<file path="src/rtl/time_display_pkg.sv">
// Shared types and constants for the time_display block: FSM state
// encoding, digit/field geometry, the dash code, the 7-segment pattern
// table and the double-dabble nibble adjust step.
package time_display_pkg;

    typedef enum logic [2:0] {
        IDLE,
        CONV_H,
        CONV_M,
        CONV_S,
        COMMIT
    } state_t;

    localparam int DIGITS = 6;
    localparam int HOUR_W = 7;
    localparam int MIN_W  = 6;
    localparam int SEC_W  = 6;

    localparam logic [3:0] DASH = 4'hF;

    // Segment patterns {g,f,e,d,c,b,a}, active-high. 0-9, then A b C d E,
    // and code F is reserved for the out-of-range dash.
    localparam logic [6:0] SEG_TABLE [16] = '{
        7'h3F, 7'h06, 7'h5B, 7'h4F,
        7'h66, 7'h6D, 7'h7D, 7'h07,
        7'h7F, 7'h6F, 7'h77, 7'h7C,
        7'h39, 7'h5E, 7'h79, 7'h40
    };

    // One double-dabble correction: add 3 to every BCD nibble that is >= 5
    // so the following left shift carries correctly into the next digit.
    function automatic logic [11:0] add3_adjust(input logic [11:0] v);
        logic [11:0] r;
        r = v;
        for (int i = 0; i < 3; i++) begin
            if (v[i*4 +: 4] >= 4'd5) begin
                r[i*4 +: 4] = v[i*4 +: 4] + 4'd3;
            end
        end
        return r;
    endfunction

endpackage

</file>
<file path="src/rtl/time_display_seg7_decode.sv">
// Combinational nibble to 7-segment decode, driven from the shared table.
module seg7_decode
    import time_display_pkg::*;
(
    input  logic [3:0] nibble,
    output logic [6:0] seg
);

    // Straight table lookup; code F yields the dash.
    assign seg = SEG_TABLE[nibble];

endmodule

</file>
<file path="src/rtl/time_display.sv">
// time_display: converts a binary {hours, minutes, seconds} snapshot to six
// BCD digits with a serial double-dabble engine and multiplexes them onto a
// 6-digit 7-segment display with a toggling colon.
//
// Build option: define TIME_DISPLAY_LZB_EN to blank the H10 digit when it
// holds zero.
//
// state  | meaning
// -------+---------------------------------------------------------------
// IDLE   | waiting for half_sec_pulse to start a conversion
// CONV_H | 7 shift/add-3 cycles on the hours field
// CONV_M | 6 shift/add-3 cycles on the minutes field
// CONV_S | 6 shift/add-3 cycles on the seconds field
// COMMIT | publish all six digits; restart at once if a trigger is pending
module time_display
    import time_display_pkg::*;
#(
    parameter int SCAN_DIV = 8
) (
    input  logic        clock,
    input  logic        reset,
    input  logic [19:0] hms_time,
    input  logic        half_sec_pulse,
    output logic [23:0] bcd_digits,
    output logic        bcd_valid,
    output logic        busy,
    output logic [6:0]  seg,
    output logic [5:0]  digit_an,
    output logic        colon
);

    localparam logic [7:0] SCAN_LAST = 8'(SCAN_DIV - 1);
    localparam logic [2:0] HOUR_LAST = 3'(HOUR_W - 1);
    localparam logic [2:0] MIN_LAST  = 3'(MIN_W - 1);
    localparam logic [2:0] SEC_LAST  = 3'(SEC_W - 1);

    state_t      state;
    state_t      state_nxt;
    logic        start;
    logic        pending;
    logic        shown;

    logic [19:0] snap;
    // {bcd accumulator[11:0], binary shift-out[6:0]}
    logic [18:0] dd;
    logic [18:0] dd_nxt;
    logic [2:0]  bit_cnt;
    logic [23:0] conv_digits;

    logic        hours_over;
    logic        min_over;
    logic        sec_over;

    logic [7:0]  scan_cnt;
    logic [3:0]  sel_nib;
    logic [6:0]  dec_seg;
    logic [6:0]  seg_nxt;

    // Minutes are range-checked on the full 7-bit slot; only the low six
    // bits are converted, which is exact whenever the value is below 60.
    assign hours_over = (snap[19:13] >= 7'd100);
    assign min_over   = (snap[12:6]  >= 7'd60);
    assign sec_over   = (snap[5:0]   >= 6'd60);

    // One double-dabble step: correct the BCD nibbles, then shift the
    // whole accumulator/binary pair left by one.
    assign dd_nxt = {add3_adjust(dd[18:7]), dd[6:0]} << 1;

    // FSM state register.
    always_ff @(posedge clock) begin
        if (reset) begin
            state <= IDLE;
        end else begin
            state <= state_nxt;
        end
    end

    // FSM next state, conversion start and busy.
    always_comb begin
        state_nxt = state;
        start     = 1'b0;
        busy      = (state != IDLE);
        unique case (state)
            IDLE: begin
                if (half_sec_pulse) begin
                    start     = 1'b1;
                    state_nxt = CONV_H;
                end
            end
            CONV_H: begin
                if (bit_cnt == 3'd0) state_nxt = CONV_M;
            end
            CONV_M: begin
                if (bit_cnt == 3'd0) state_nxt = CONV_S;
            end
            CONV_S: begin
                if (bit_cnt == 3'd0) state_nxt = COMMIT;
            end
            COMMIT: begin
                // A trigger arriving in the COMMIT cycle itself counts as
                // pending, so it is not lost.
                if (pending || half_sec_pulse) begin
                    start     = 1'b1;
                    state_nxt = CONV_H;
                end else begin
                    state_nxt = IDLE;
                end
            end
            default: state_nxt = IDLE;
        endcase
    end

    // Conversion datapath: snapshot, shift engine, per-field digit capture.
    always_ff @(posedge clock) begin
        if (reset) begin
            snap        <= '0;
            dd          <= '0;
            bit_cnt     <= '0;
            conv_digits <= '0;
        end else if (start) begin
            snap    <= hms_time;
            dd      <= {12'd0, hms_time[19:13]};
            bit_cnt <= HOUR_LAST;
        end else begin
            case (state)
                CONV_H: begin
                    if (bit_cnt == 3'd0) begin
                        conv_digits[23:16] <= hours_over ? {DASH, DASH} : dd_nxt[14:7];
                        dd      <= {12'd0, snap[11:6], 1'b0};
                        bit_cnt <= MIN_LAST;
                    end else begin
                        dd      <= dd_nxt;
                        bit_cnt <= bit_cnt - 3'd1;
                    end
                end
                CONV_M: begin
                    if (bit_cnt == 3'd0) begin
                        conv_digits[15:8] <= min_over ? {DASH, DASH} : dd_nxt[14:7];
                        dd      <= {12'd0, snap[5:0], 1'b0};
                        bit_cnt <= SEC_LAST;
                    end else begin
                        dd      <= dd_nxt;
                        bit_cnt <= bit_cnt - 3'd1;
                    end
                end
                CONV_S: begin
                    if (bit_cnt == 3'd0) begin
                        conv_digits[7:0] <= sec_over ? {DASH, DASH} : dd_nxt[14:7];
                    end else begin
                        dd      <= dd_nxt;
                        bit_cnt <= bit_cnt - 3'd1;
                    end
                end
                default: ;
            endcase
        end
    end

    // Publish digits at COMMIT, track pending trigger, display-enable and colon.
    always_ff @(posedge clock) begin
        if (reset) begin
            bcd_digits <= '0;
            bcd_valid  <= 1'b0;
            shown      <= 1'b0;
            pending    <= 1'b0;
            colon      <= 1'b0;
        end else begin
            bcd_valid <= (state == COMMIT);
            if (state == COMMIT) begin
                bcd_digits <= conv_digits;
                shown      <= 1'b1;
            end
            if (start) begin
                pending <= 1'b0;
            end else if (busy && half_sec_pulse) begin
                pending <= 1'b1;
            end
            if (half_sec_pulse) begin
                colon <= ~colon;
            end
        end
    end

    // Digit scan: hold each anode for SCAN_DIV cycles, rotate H10 -> S1 -> H10.
    always_ff @(posedge clock) begin
        if (reset) begin
            scan_cnt <= '0;
            digit_an <= 6'b100000;
        end else if (scan_cnt == SCAN_LAST) begin
            scan_cnt <= '0;
            digit_an <= {digit_an[0], digit_an[5:1]};
        end else begin
            scan_cnt <= scan_cnt + 8'd1;
        end
    end

    // Pick the nibble for the currently selected anode.
    always_comb begin
        sel_nib = '0;
        for (int i = 0; i < DIGITS; i++) begin
            if (digit_an[i]) sel_nib = bcd_digits[i*4 +: 4];
        end
    end

    seg7_decode u_seg7_decode (
        .nibble (sel_nib),
        .seg    (dec_seg)
    );

    // Segment value before registering: blank until the first result exists.
    always_comb begin
        seg_nxt = shown ? dec_seg : 7'd0;
`ifdef TIME_DISPLAY_LZB_EN
        if (digit_an[DIGITS-1] && (sel_nib == 4'd0)) seg_nxt = 7'd0;
`else
        seg_nxt = seg_nxt;
`endif
    end

    // Segment output register, one cycle behind the anode select.
    always_ff @(posedge clock) begin
        if (reset) begin
            seg <= '0;
        end else begin
            seg <= seg_nxt;
        end
    end

endmodule
</file>
<file path="config.mk">
export PLATFORM = asap7
export DESIGN_NAME = time_display
export DESIGN_NICKNAME = d
export VERILOG_FILES = /design/src/rtl/time_display_pkg.sv /design/src/rtl/time_display_seg7_decode.sv /design/src/rtl/time_display.sv
export SDC_FILE = /design/constraint.sdc
export NUM_CORES = 1
export LEC_CHECK = 0
export BUFFER_PORTS_ARGS = -buffer_cell BUFx2_ASAP7_75t_R
export CORE_MARGIN = 1
export CORE_UTILIZATION = 40
export CORNER = TC
export DETAILED_ROUTE_END_ITERATION = 10
export MAX_ROUTING_LAYER = M5
export PLACE_DENSITY = 0.69
export SLEW_MARGIN = 20
export SYNTH_ARGS = -nofsm -noshare
export SYNTH_HDL_FRONTEND = slang
export SYNTH_SLANG_ARGS = --single-unit
export TNS_END_PERCENT = 10
</file>
<file path="constraint.sdc">
# times in ps, capacitances in fF
create_clock -name clock -period 260 [get_ports clock]
set_clock_uncertainty 20 [all_clocks]
set_input_delay 0 -clock clock [delete_from_list [all_inputs] [get_ports clock]]
set_output_delay 0 -clock clock [all_outputs]
set_load 1 [all_outputs]
</file>
Word-level counts from Yosys, hierarchy flattened
Memory sizes are Yosys's and may differ from the RTL's. A register that Yosys moved wholly into a read port is not among the register bits.
Index checks and enable logic that the tools add are counted.
{"block": "classes", "add_sub_neg": 5, "multipliers": 0, "n_div": 0, "magnitude_cmp": 6, "eq_ne": 11, "n_shift": 0, "n_mux": 30, "n_bitwise": 4, "reduce_logical": 21}
{"op": "$mux 19", "count": 3}
{"op": "$pmux 19 s3", "count": 1}
{"op": "$mux 4", "count": 8}
{"op": "$mux 3", "count": 8}
{"op": "$mux 8", "count": 3}
{"op": "$pmux 3 s5", "count": 1}
{"op": "$ge 4x3->1 const B", "count": 3}
{"op": "$ne 2x2->1 const B", "count": 5}
{"op": "$reduce_and 3->1", "count": 3}
{"op": "$reduce_bool 3->1", "count": 3}
{"op": "$add 4x2->4 const B", "count": 2}
{"op": "$add 8x1->8 const B", "count": 1}
{"op": "$eq 8x3->1 const B", "count": 1}
{"op": "$reduce_and 2->1", "count": 4}
{"op": "$reduce_or 2->1", "count": 4}
{"op": "$ge 7x6->1 const B", "count": 1}
{"op": "$ge 7x7->1 const B", "count": 1}
{"op": "$mux 7", "count": 1}
{"op": "$eq 3x2->1 const B", "count": 2}
{"op": "$ge 6x6->1 const B", "count": 1}
{"op": "$logic_not 3->1", "count": 2}
{"op": "$pmux 3 s2", "count": 1}
{"op": "$not 4->5", "count": 1}
{"op": "$reduce_and 4->1", "count": 1}
{"op": "other kinds (12)", "count": 16}
{"block": "totals", "ff_bits": 111, "latch_bits": 0, "ram_bits": 0, "romBits": 112, "in_bits": 23, "output_inout_bits": 40, "elab_cells": 94, "memories": 1}
{"memory": "(name not given)", "depth": 16, "word_bits": 7, "rd": 1, "rd_clocked_by_memory_dff": 1, "write_ports": 0, "line_no": "time_display_seg7_decode.sv:10", "source": "assign seg = SEG_TABLE[nibble];"}

Depth between registers and ports, before layout
Gate-level depths: netlist of run 1.
{"block": "logic_depth", "word_depth": 7, "ltp_mapped": 8, "ltp_nobuf": 6}

Cells and area by module
A second synthesis of run 1 with hierarchy kept.
{"block": "unflattened", "hier_cells": 550, "hier_area_um2": 74.489}
{"module": "time_display", "n_inst": 1, "cells_each": 518, "area_each_um2": 71.252}
{"module": "seg7_decode", "n_inst": 1, "cells_each": 32, "area_each_um2": 3.237}

Worst setup path before layout of run 1
No wires, ideal clock.
{"block": "synth_path", "path_type": "register to register", "startpoint": "register digit_an[3]", "endpoint": "register seg[2]", "setup_ps": 20.2, "arrival_time_ps": 255.7, "t_required_ps": 219.8, "setup_slack_ps": -35.9, "path_stages_with_launch": 8, "n_path_buf": 1, "period_less_slack_ps": 295.9, "cell_sequence": "DFFHQNx1 NAND2x1 AOI221x1 AO221x1 BUFx6f OA211x2 INVx1 AND3x2"}
{"block": "synth_between", "elab_chain_len": 4}
{"item": "from (decl)", "line_no": "time_display.sv:28", "source": "output logic [5:0] digit_an,"}
{"item": "from (signal assigned)", "line_no": "time_display.sv:191", "source": "digit_an <= {digit_an[0], digit_an[5:1]};"}
{"item": "$mux 4 (3 in a row)", "line_no": "time_display.sv:201", "source": "if (digit_an[i]) sel_nib = bcd_digits[i*4 +: 4];"}
{"item": "$not 4->5 (not written as such)", "line_no": "time_display_seg7_decode.sv:10"}
{"item": "to (decl)", "line_no": "time_display.sv:27", "source": "output logic [6:0] seg,"}
No other way between the ends.
A chain may end at the register's enable or synchronous reset.

Final worst setup path of run 1
{"block": "layout_path", "startpoint": "register digit_an[4]", "endpoint": "register seg[1]"}
{"block": "layout_between", "elab_chain_len": 3}
{"item": "$mux 4 (2 in a row)", "line_no": "time_display.sv:201"}
{"item": "$not 4->5 (not written as such)", "line_no": "time_display_seg7_decode.sv:10"}
No other way between the ends.

==> flow_metrics.py, run 1 <==
metrics = {
    "routing": {
        "wl_m4_um": 88,
        "post_drt_wl_per_cell_um": 1.870,
        "drc": 0,
        "top_layer_used": "M5",
        "num_vias": 5738,
        "ant_nets": 0,
        "dr_wl_m3_um": 840,
        "dr.first_iter.drc_count": 129,
        "m2_length_um": 604,
        "drt_wl_total_um": 1586,
        "routed_via_density": 6.767,
        "dr.pass1.iters": 4,
    },
    "logic_synthesis": {
        "yosysMostFrequentCell": "DFFHQNx1",
        "ys_seq_area_frac": 0.4359,
        "synth_commonest_cells": "112 x DFFHQNx1, 70 x INVx1, 60 x NAND2x1",
        "yosysWarnings": 1,
        "syn_inst": 544,
        "synthesis.area_um2": 74.93,
        "netlist_top_cells_area": "DFFHQNx1 44%, OA211x2 8.4%, NAND2x1 7.0%",
        "syn_avg_cell_area_um2": 0.1377,
        "synth_top_area_cell": "DFFHQNx1",
        "synthFlopType": "DFFHQNx1",
        "async_flop_share": 0,
        "synthDistinctLibCells": 37,
        "ys_seq_elements": 112,
        "synth_top_area_frac": 0.4359,
        "syn-num-nets": 567,
    },
    "die": {
        "start_util": 0.4079,
        "dieArea_um2": 246.1,
        "coreArea_um2": 183.7,
        "ios": 63,
        "chipWidth_um": 15.69,
        "rows": 50,
        "die-height_um": 15.69,
    },
    "timing": {
        "min_period_ps": 297.1,
        "worst_hold_slack_ps": 5.436,
        "layout_setup_ws_ps": -37.10,
        "setup_violations": 32,
        "slew_headroom": 0.7402,
        "fmax_ghz": 3.366,
        "post-route-period-util": 1.143,
        "worstMarginPinSlew_ps": 83.12,
        "hold_viol": 0,
        "slew_viol_final": 0,
        "tns_ps": -330.2,
        "rsz0062_at_grt": "true",
    },
    "worst_setup_path": {
        "crit_type": "reg2reg",
        "worst_setup_path_end_kind": "register",
        "critPathLaunchType": "register",
        "required_ps": 306,
        "path_max_fanout": 11,
        "critical_path_arrival_ps": 344,
    },
    "global_route": {
        "grt_use_total": 0.1053,
        "grt_first_pass_wirelength_um": 2596,
        "grt_pass1_vias": 5499,
        "overflow": 0,
        "grt_max_degree": 34,
    },
    "place": {
        "dp_hpwl_um": 1126,
        "gp_congestion": 0.6090,
        "placed_area_um2": 85.85,
        "dp_slack_ps": -51.74,
        "portBuffers": 62,
    },
    "outcome": {
        "status": "finished with violations",
        "violations": "negative setup slack",
    },
    "run": {
        "cap_violations": 0,
    },
    "power": {
        "p_leak_uw": 0.09412,
        "p_total_uw": 1623,
        "ir_worst_vdd_v": 0.006186,
        "power_density_nw_per_um2": 16970,
    },
    "clock_tree": {
        "cts_tree": "done",
        "clockRootBuffer": "BUFx4",
        "cts.path.max_buffers": 2,
        "cts.clk_slew.worst_paths_ps": 33,
        "h-tree-depth": 3,
        "cts.sinks": 112,
        "cts_made_buffers": 9,
        "clk_latency_ps": 69,
    },
    "hold_path": {
        "hp-class": "in2reg",
    },
    "final_layout": {
        "area_growth_syn_to_layout_pct": 27.69,
        "n_antenna_cell": 0,
        "drive_gt1_frac": 0.4933,
        "nets": 766,
        "final_area_um2": 95.67,
        "fillers": 849,
    },
}
-- area by class of cell --
type | count | area [µm²] | area share
Multi-Input combinational cell | 325 | 37.02 | 0.3869
Clock buffer | 13 | 1.662 | 0.01737
Inverter | 72 | 3.222 | 0.03368
Timing Repair Buffer | 223 | 17.90 | 0.1871
Sequential cell | 112 | 32.70 | 0.3418
Clock inverter | 3 | 0.2479 | 0.002591
Tap cell | 100 | 2.916 | 0.03048
-- final timing paths --
check / startpoint / endpoint / slack (ps) / cells after the start
setup / recovery: digit_an[4] / seg[1] / -37 / 7
hold / removal: hms_time[8] / snap[8] / 5 / 6
setup reg to reg: digit_an[4] / seg[1] / -37 / 7
hold reg to reg: snap[18] / snap[18] / 33 / 1
-- placed cells by master (no fill, tap or decap), types with 5 or more instances in the layout --
master and n:
BUFx2 155, DFFHQNx1 109, INVx1 69, NAND2x1 59, BUFx3 59, OA211x2 54, AO21x1 29, NOR2x1 21
AO221x1 18, OA21x2 15, AOI221x1 14, OR3x1 13, OAI21x1 12, AOI21x1 11, AND2x2 11, AND3x1 10
BUFx4 9, BUFx6f 9, OA22x2 8, OR2x2 6, XNOR2x2 5
-- worst max-delay path, stage by stage, from the launching register on --
cell	delay [ps]
DFFHQNx2	80
OAI21x1	16
OA211x2	37
AO221x1	34
BUFx6f	24
OR3x1	30
AO21x1	20
OA211x2	34
-- cells by family (layout without fill, tap and decap cells) --
logic type,after synthesis,in the layout,synth area share
AOI/OAI and AO/OA,171,171,0.2839
xor gates and xnor gates,9,9,0.01926
buffers and inverters,107,311,0.08134
DFF,112,112,0.4359
and+or+nand+nor,145,145,0.1796
-- state kept, by name (all words and copies together) (netlist names) --
register     flops
shown            1
state            3
pending          1
bit_cnt          3
digit_an         6
conv_digits     24
scan_cnt         8
bcd_digits      24
bcd_valid        1
colon            1
seg              7
dd              15
snap            18
-- stage by stage --
stage               utilization  instances
finish                   0.5208        848
global route             0.5208        848
floorplan                     -        544
global placement         0.4673        738
detailed placement       0.4673        738
CTS                      0.5163        847
-- report_power, final --
group | internal, µW | total [µW] | switching, µW
logic | 316 | 605 | 289
registers | 656 | 727 | 71.3
clock network | 124 | 291 | 167
total | 1100 | 1620 | 527
-- per-layer routing --
metal,vias up,GRT usage
M1,2299,-
M6,0,-
M2,3097,0.1740
M7,-,-
M4,72,0.01587
M3,270,0.1748
M5,0,0.02617
-- timing repair --
item	in CTS	in global routing
hold buffers	92	0
setup buffers	1	1
setup endpoints to repair	49	79
pin swaps	3	8
gates resized for setup	7	14
hold endpoints to repair	75	0
Power figures use the tool's default switching activity.
==> run 2, diff against run 1 <==
--- a/constraint.sdc
+++ b/constraint.sdc
@@ -3,4 +3,4 @@
 set_clock_uncertainty 20 [all_clocks]
 set_input_delay 0 -clock clock [delete_from_list [all_inputs] [get_ports clock]]
 set_output_delay 0 -clock clock [all_outputs]
-set_load 1 [all_outputs]
+set_load 5 [all_outputs]
==> run 2 against run 1 <==
Compared with the run above: the run still ends with negative setup slack unresolved; global-route usage decreased by 0.38 points; routed wire length decreased by 2.1%; clock power decreased by 10%; combinational power about the same; via count decreased by 0.77%; maximum frequency increased by 1.1%; design area increased by 0.38%; non-clock buffer count increased by 9; sequential share of layout area decreased by 0.14 points; first-iteration DRC count decreased by 1.6%; utilization increased by 0.20 points; power decreased by 1.6%; critical path type unchanged; largest cell class unchanged; highest routed layer unchanged.
==> flow_metrics.py, run 2 (synthesis results as in run 1) <==
metrics = {
    "final_layout": {
        "area_growth_syn_to_layout_pct": 28.18,
        "layout_common_cells": "155 x BUFx2, 110 x DFFHQNx1, 67 x BUFx3",
        "instances_no_fill": 856,
        "fillers": 870,
        "drive_gt1_frac": 0.5040,
        "n_antenna_cell": 0,
        "top_regs": "bcd_digits (24), conv_digits (24), snap (18)",
        "seqCellArea_um2": 32.69,
        "nets": 775,
        "final_util": 0.5228,
        "final_common_cell": "BUFx2",
        "multiInputGateArea_um2": 36.76,
        "final_area_um2": 96.04,
    },
    "clock_tree": {
        "cts.clk_slew.worst_paths_ps": 33,
        "cts_tree": "done",
        "h-tree-depth": 3,
        "clk_latency_ps": 70,
        "clockRootBuffer": "BUFx4",
        "cts.sinks": 112,
        "cts_made_buffers": 9,
        "cts.path.max_buffers": 2,
    },
    "place": {
        "placed_area_um2": 86.49,
        "portBuffers": 62,
        "dp_slack_ps": -33.80,
        "dp_hpwl_um": 1121,
        "dp_cells": 744,
        "gp_congestion": 0.6541,
    },
    "outcome": {
        "violations": "negative setup slack",
        "status": "finished with violations",
    },
    "die": {
        "rows": 50,
        "start_util": 0.4079,
        "coreArea_um2": 183.7,
        "die-height_um": 15.69,
        "ios": 63,
        "dieArea_um2": 246.1,
        "chipWidth_um": 15.69,
    },
    "worst_setup_path": {
        "slowest_stage": "DFFHQNx1",
        "crit_path_max_incr_delay_ps": 57,
        "path_max_fanout": 6,
        "required_ps": 307,
        "crit_type": "reg2reg",
        "regToRegStartpoint": "digit_an[4]",
        "critical_path_arrival_ps": 340,
        "cp_top_family": "compound AO/OA/AOI/OAI gates",
        "worst_setup_path_end_kind": "register",
        "crit_buf_inv": 3,
        "crit_top_cell": "BUFx6f",
        "reg2reg_slack_ps": -34,
        "path_cells": "BUFx6f > BUFx6f > OA211x2 > AO221x1 > BUFx6f > OR3x1 > AO21x1 > OA211x2",
        "reg2reg_to": "seg[1]",
        "critPathLaunchType": "register",
        "reg2reg_depth": 8,
    },
    "timing": {
        "worstMarginPinSlew_ps": 123.5,
        "slew_headroom": 0.6142,
        "layout_setup_ws_ps": -33.76,
        "rsz0062_at_grt": "true",
        "post-route-period-util": 1.130,
        "min_period_ps": 293.8,
        "slew_viol_final": 0,
        "setup_violations": 38,
        "hold_viol": 0,
        "fmax_ghz": 3.404,
    },
    "hold_path": {
        "hp-class": "in2reg",
        "hold_end": "snap[18]",
        "hold_depth": 7,
        "hp-start": "hms_time[18]",
    },
    "global_route": {
        "overflow": 0,
        "grt_first_pass_wirelength_um": 2522,
        "grt_pass1_vias": 5426,
        "grt_max_degree": 37,
        "grt_use_total": 0.1015,
    },
    "run": {
        "cap_violations": 0,
    },
    "power": {
        "switchingPower_uw": 531.4,
        "combPwrFrac": 0.381,
        "ir_worst_vdd_v": 0.005995,
        "p_leak_uw": 0.09592,
        "clockPowerShare": 0.164,
        "power_density_nw_per_um2": 16630,
        "switching_share": 0.3328,
        "p_total_uw": 1597,
        "p_int_uw": 1065,
        "p_seq_frac": 0.455,
    },
    "routing": {
        "dr.pass1.iters": 4,
        "dr.first_iter.drc_count": 127,
        "routed_via_density": 6.652,
        "ant_nets": 0,
        "drc": 0,
        "num_vias": 5694,
        "post_drt_wl_per_cell_um": 1.813,
        "drt_wl_total_um": 1552,
    },
}
-- run 2: tightest hold or removal path, delay by kind of cell --
family          cells  cell delay [ps]
compound gates      2               26
buf+inv             5               83
-- run 2: layer usage --
metal	routed length (µm)	vias to the layer above	global-route usage
M5	45	0	0.02117
M4	81	51	0.01860
M7	0	-	-
M2	604	3093	0.1632
M1	-	2317	-
M6	0	0	-
M3	821	233	0.1725
-- run 2: worst max-delay path by stage --
| stage | slack [ps] | to | cells after the start | from |
|---|---|---|---|---|
| 2_1_floorplan | -32 | seg[2] | 8 | digit_an[4] |
| 3_3_place_gp | -30 | seg[1] | 8 | digit_an[4] |
| 3_5_place_dp | -34 | seg[1] | 8 | digit_an[4] |
| 4_1_cts | -33 | seg[1] | 8 | digit_an[4] |
| 5_1_grt | -39 | seg[1] | 7 | digit_an[3] |
| 6_report | -34 | seg[1] | 8 | digit_an[4] |
-- run 2: power by group through the flow --
stage          Combinational [µW]  Sequential (µW)  Clock (µW)
3_3_place_gp                  549              747           0
4_1_cts                       593              725         263
3_5_place_dp                  554              748           0
2_1_floorplan                 447              733           0
6_report                      608              727         262
5_1_grt                       629              731         277
-- run 2: layout make-up --
cell class	count	area share
clock inverter	2	0.001518
tap	100	0.03036
multi-input combinational	325	0.3827
inverter	72	0.03492
timing repair buffer	232	0.1952
clock buffer	13	0.01488
sequential	112	0.3404
-- run 2: timing repair --
item	4_1_cts	5_1_grt
setup buffers	4	0
endpoints found under the setup margin	62	73
hold buffers	92	0
cloned	1	0
hold endpoints to repair	59	0
resized for setup	10	12
pin swaps	6	11
-- run 2: metrics by stage --
step | setup TNS, ps | hold WS (ps)
3_5_place_dp | -419.0 | 8.902
3_3_place_gp | -307.7 | 9.000
6_report | -378.4 | 1.397
4_1_cts | -275.4 | 0.3061
5_1_grt | -508.0 | 2.346
2_1_floorplan | -877.7 | -10.49
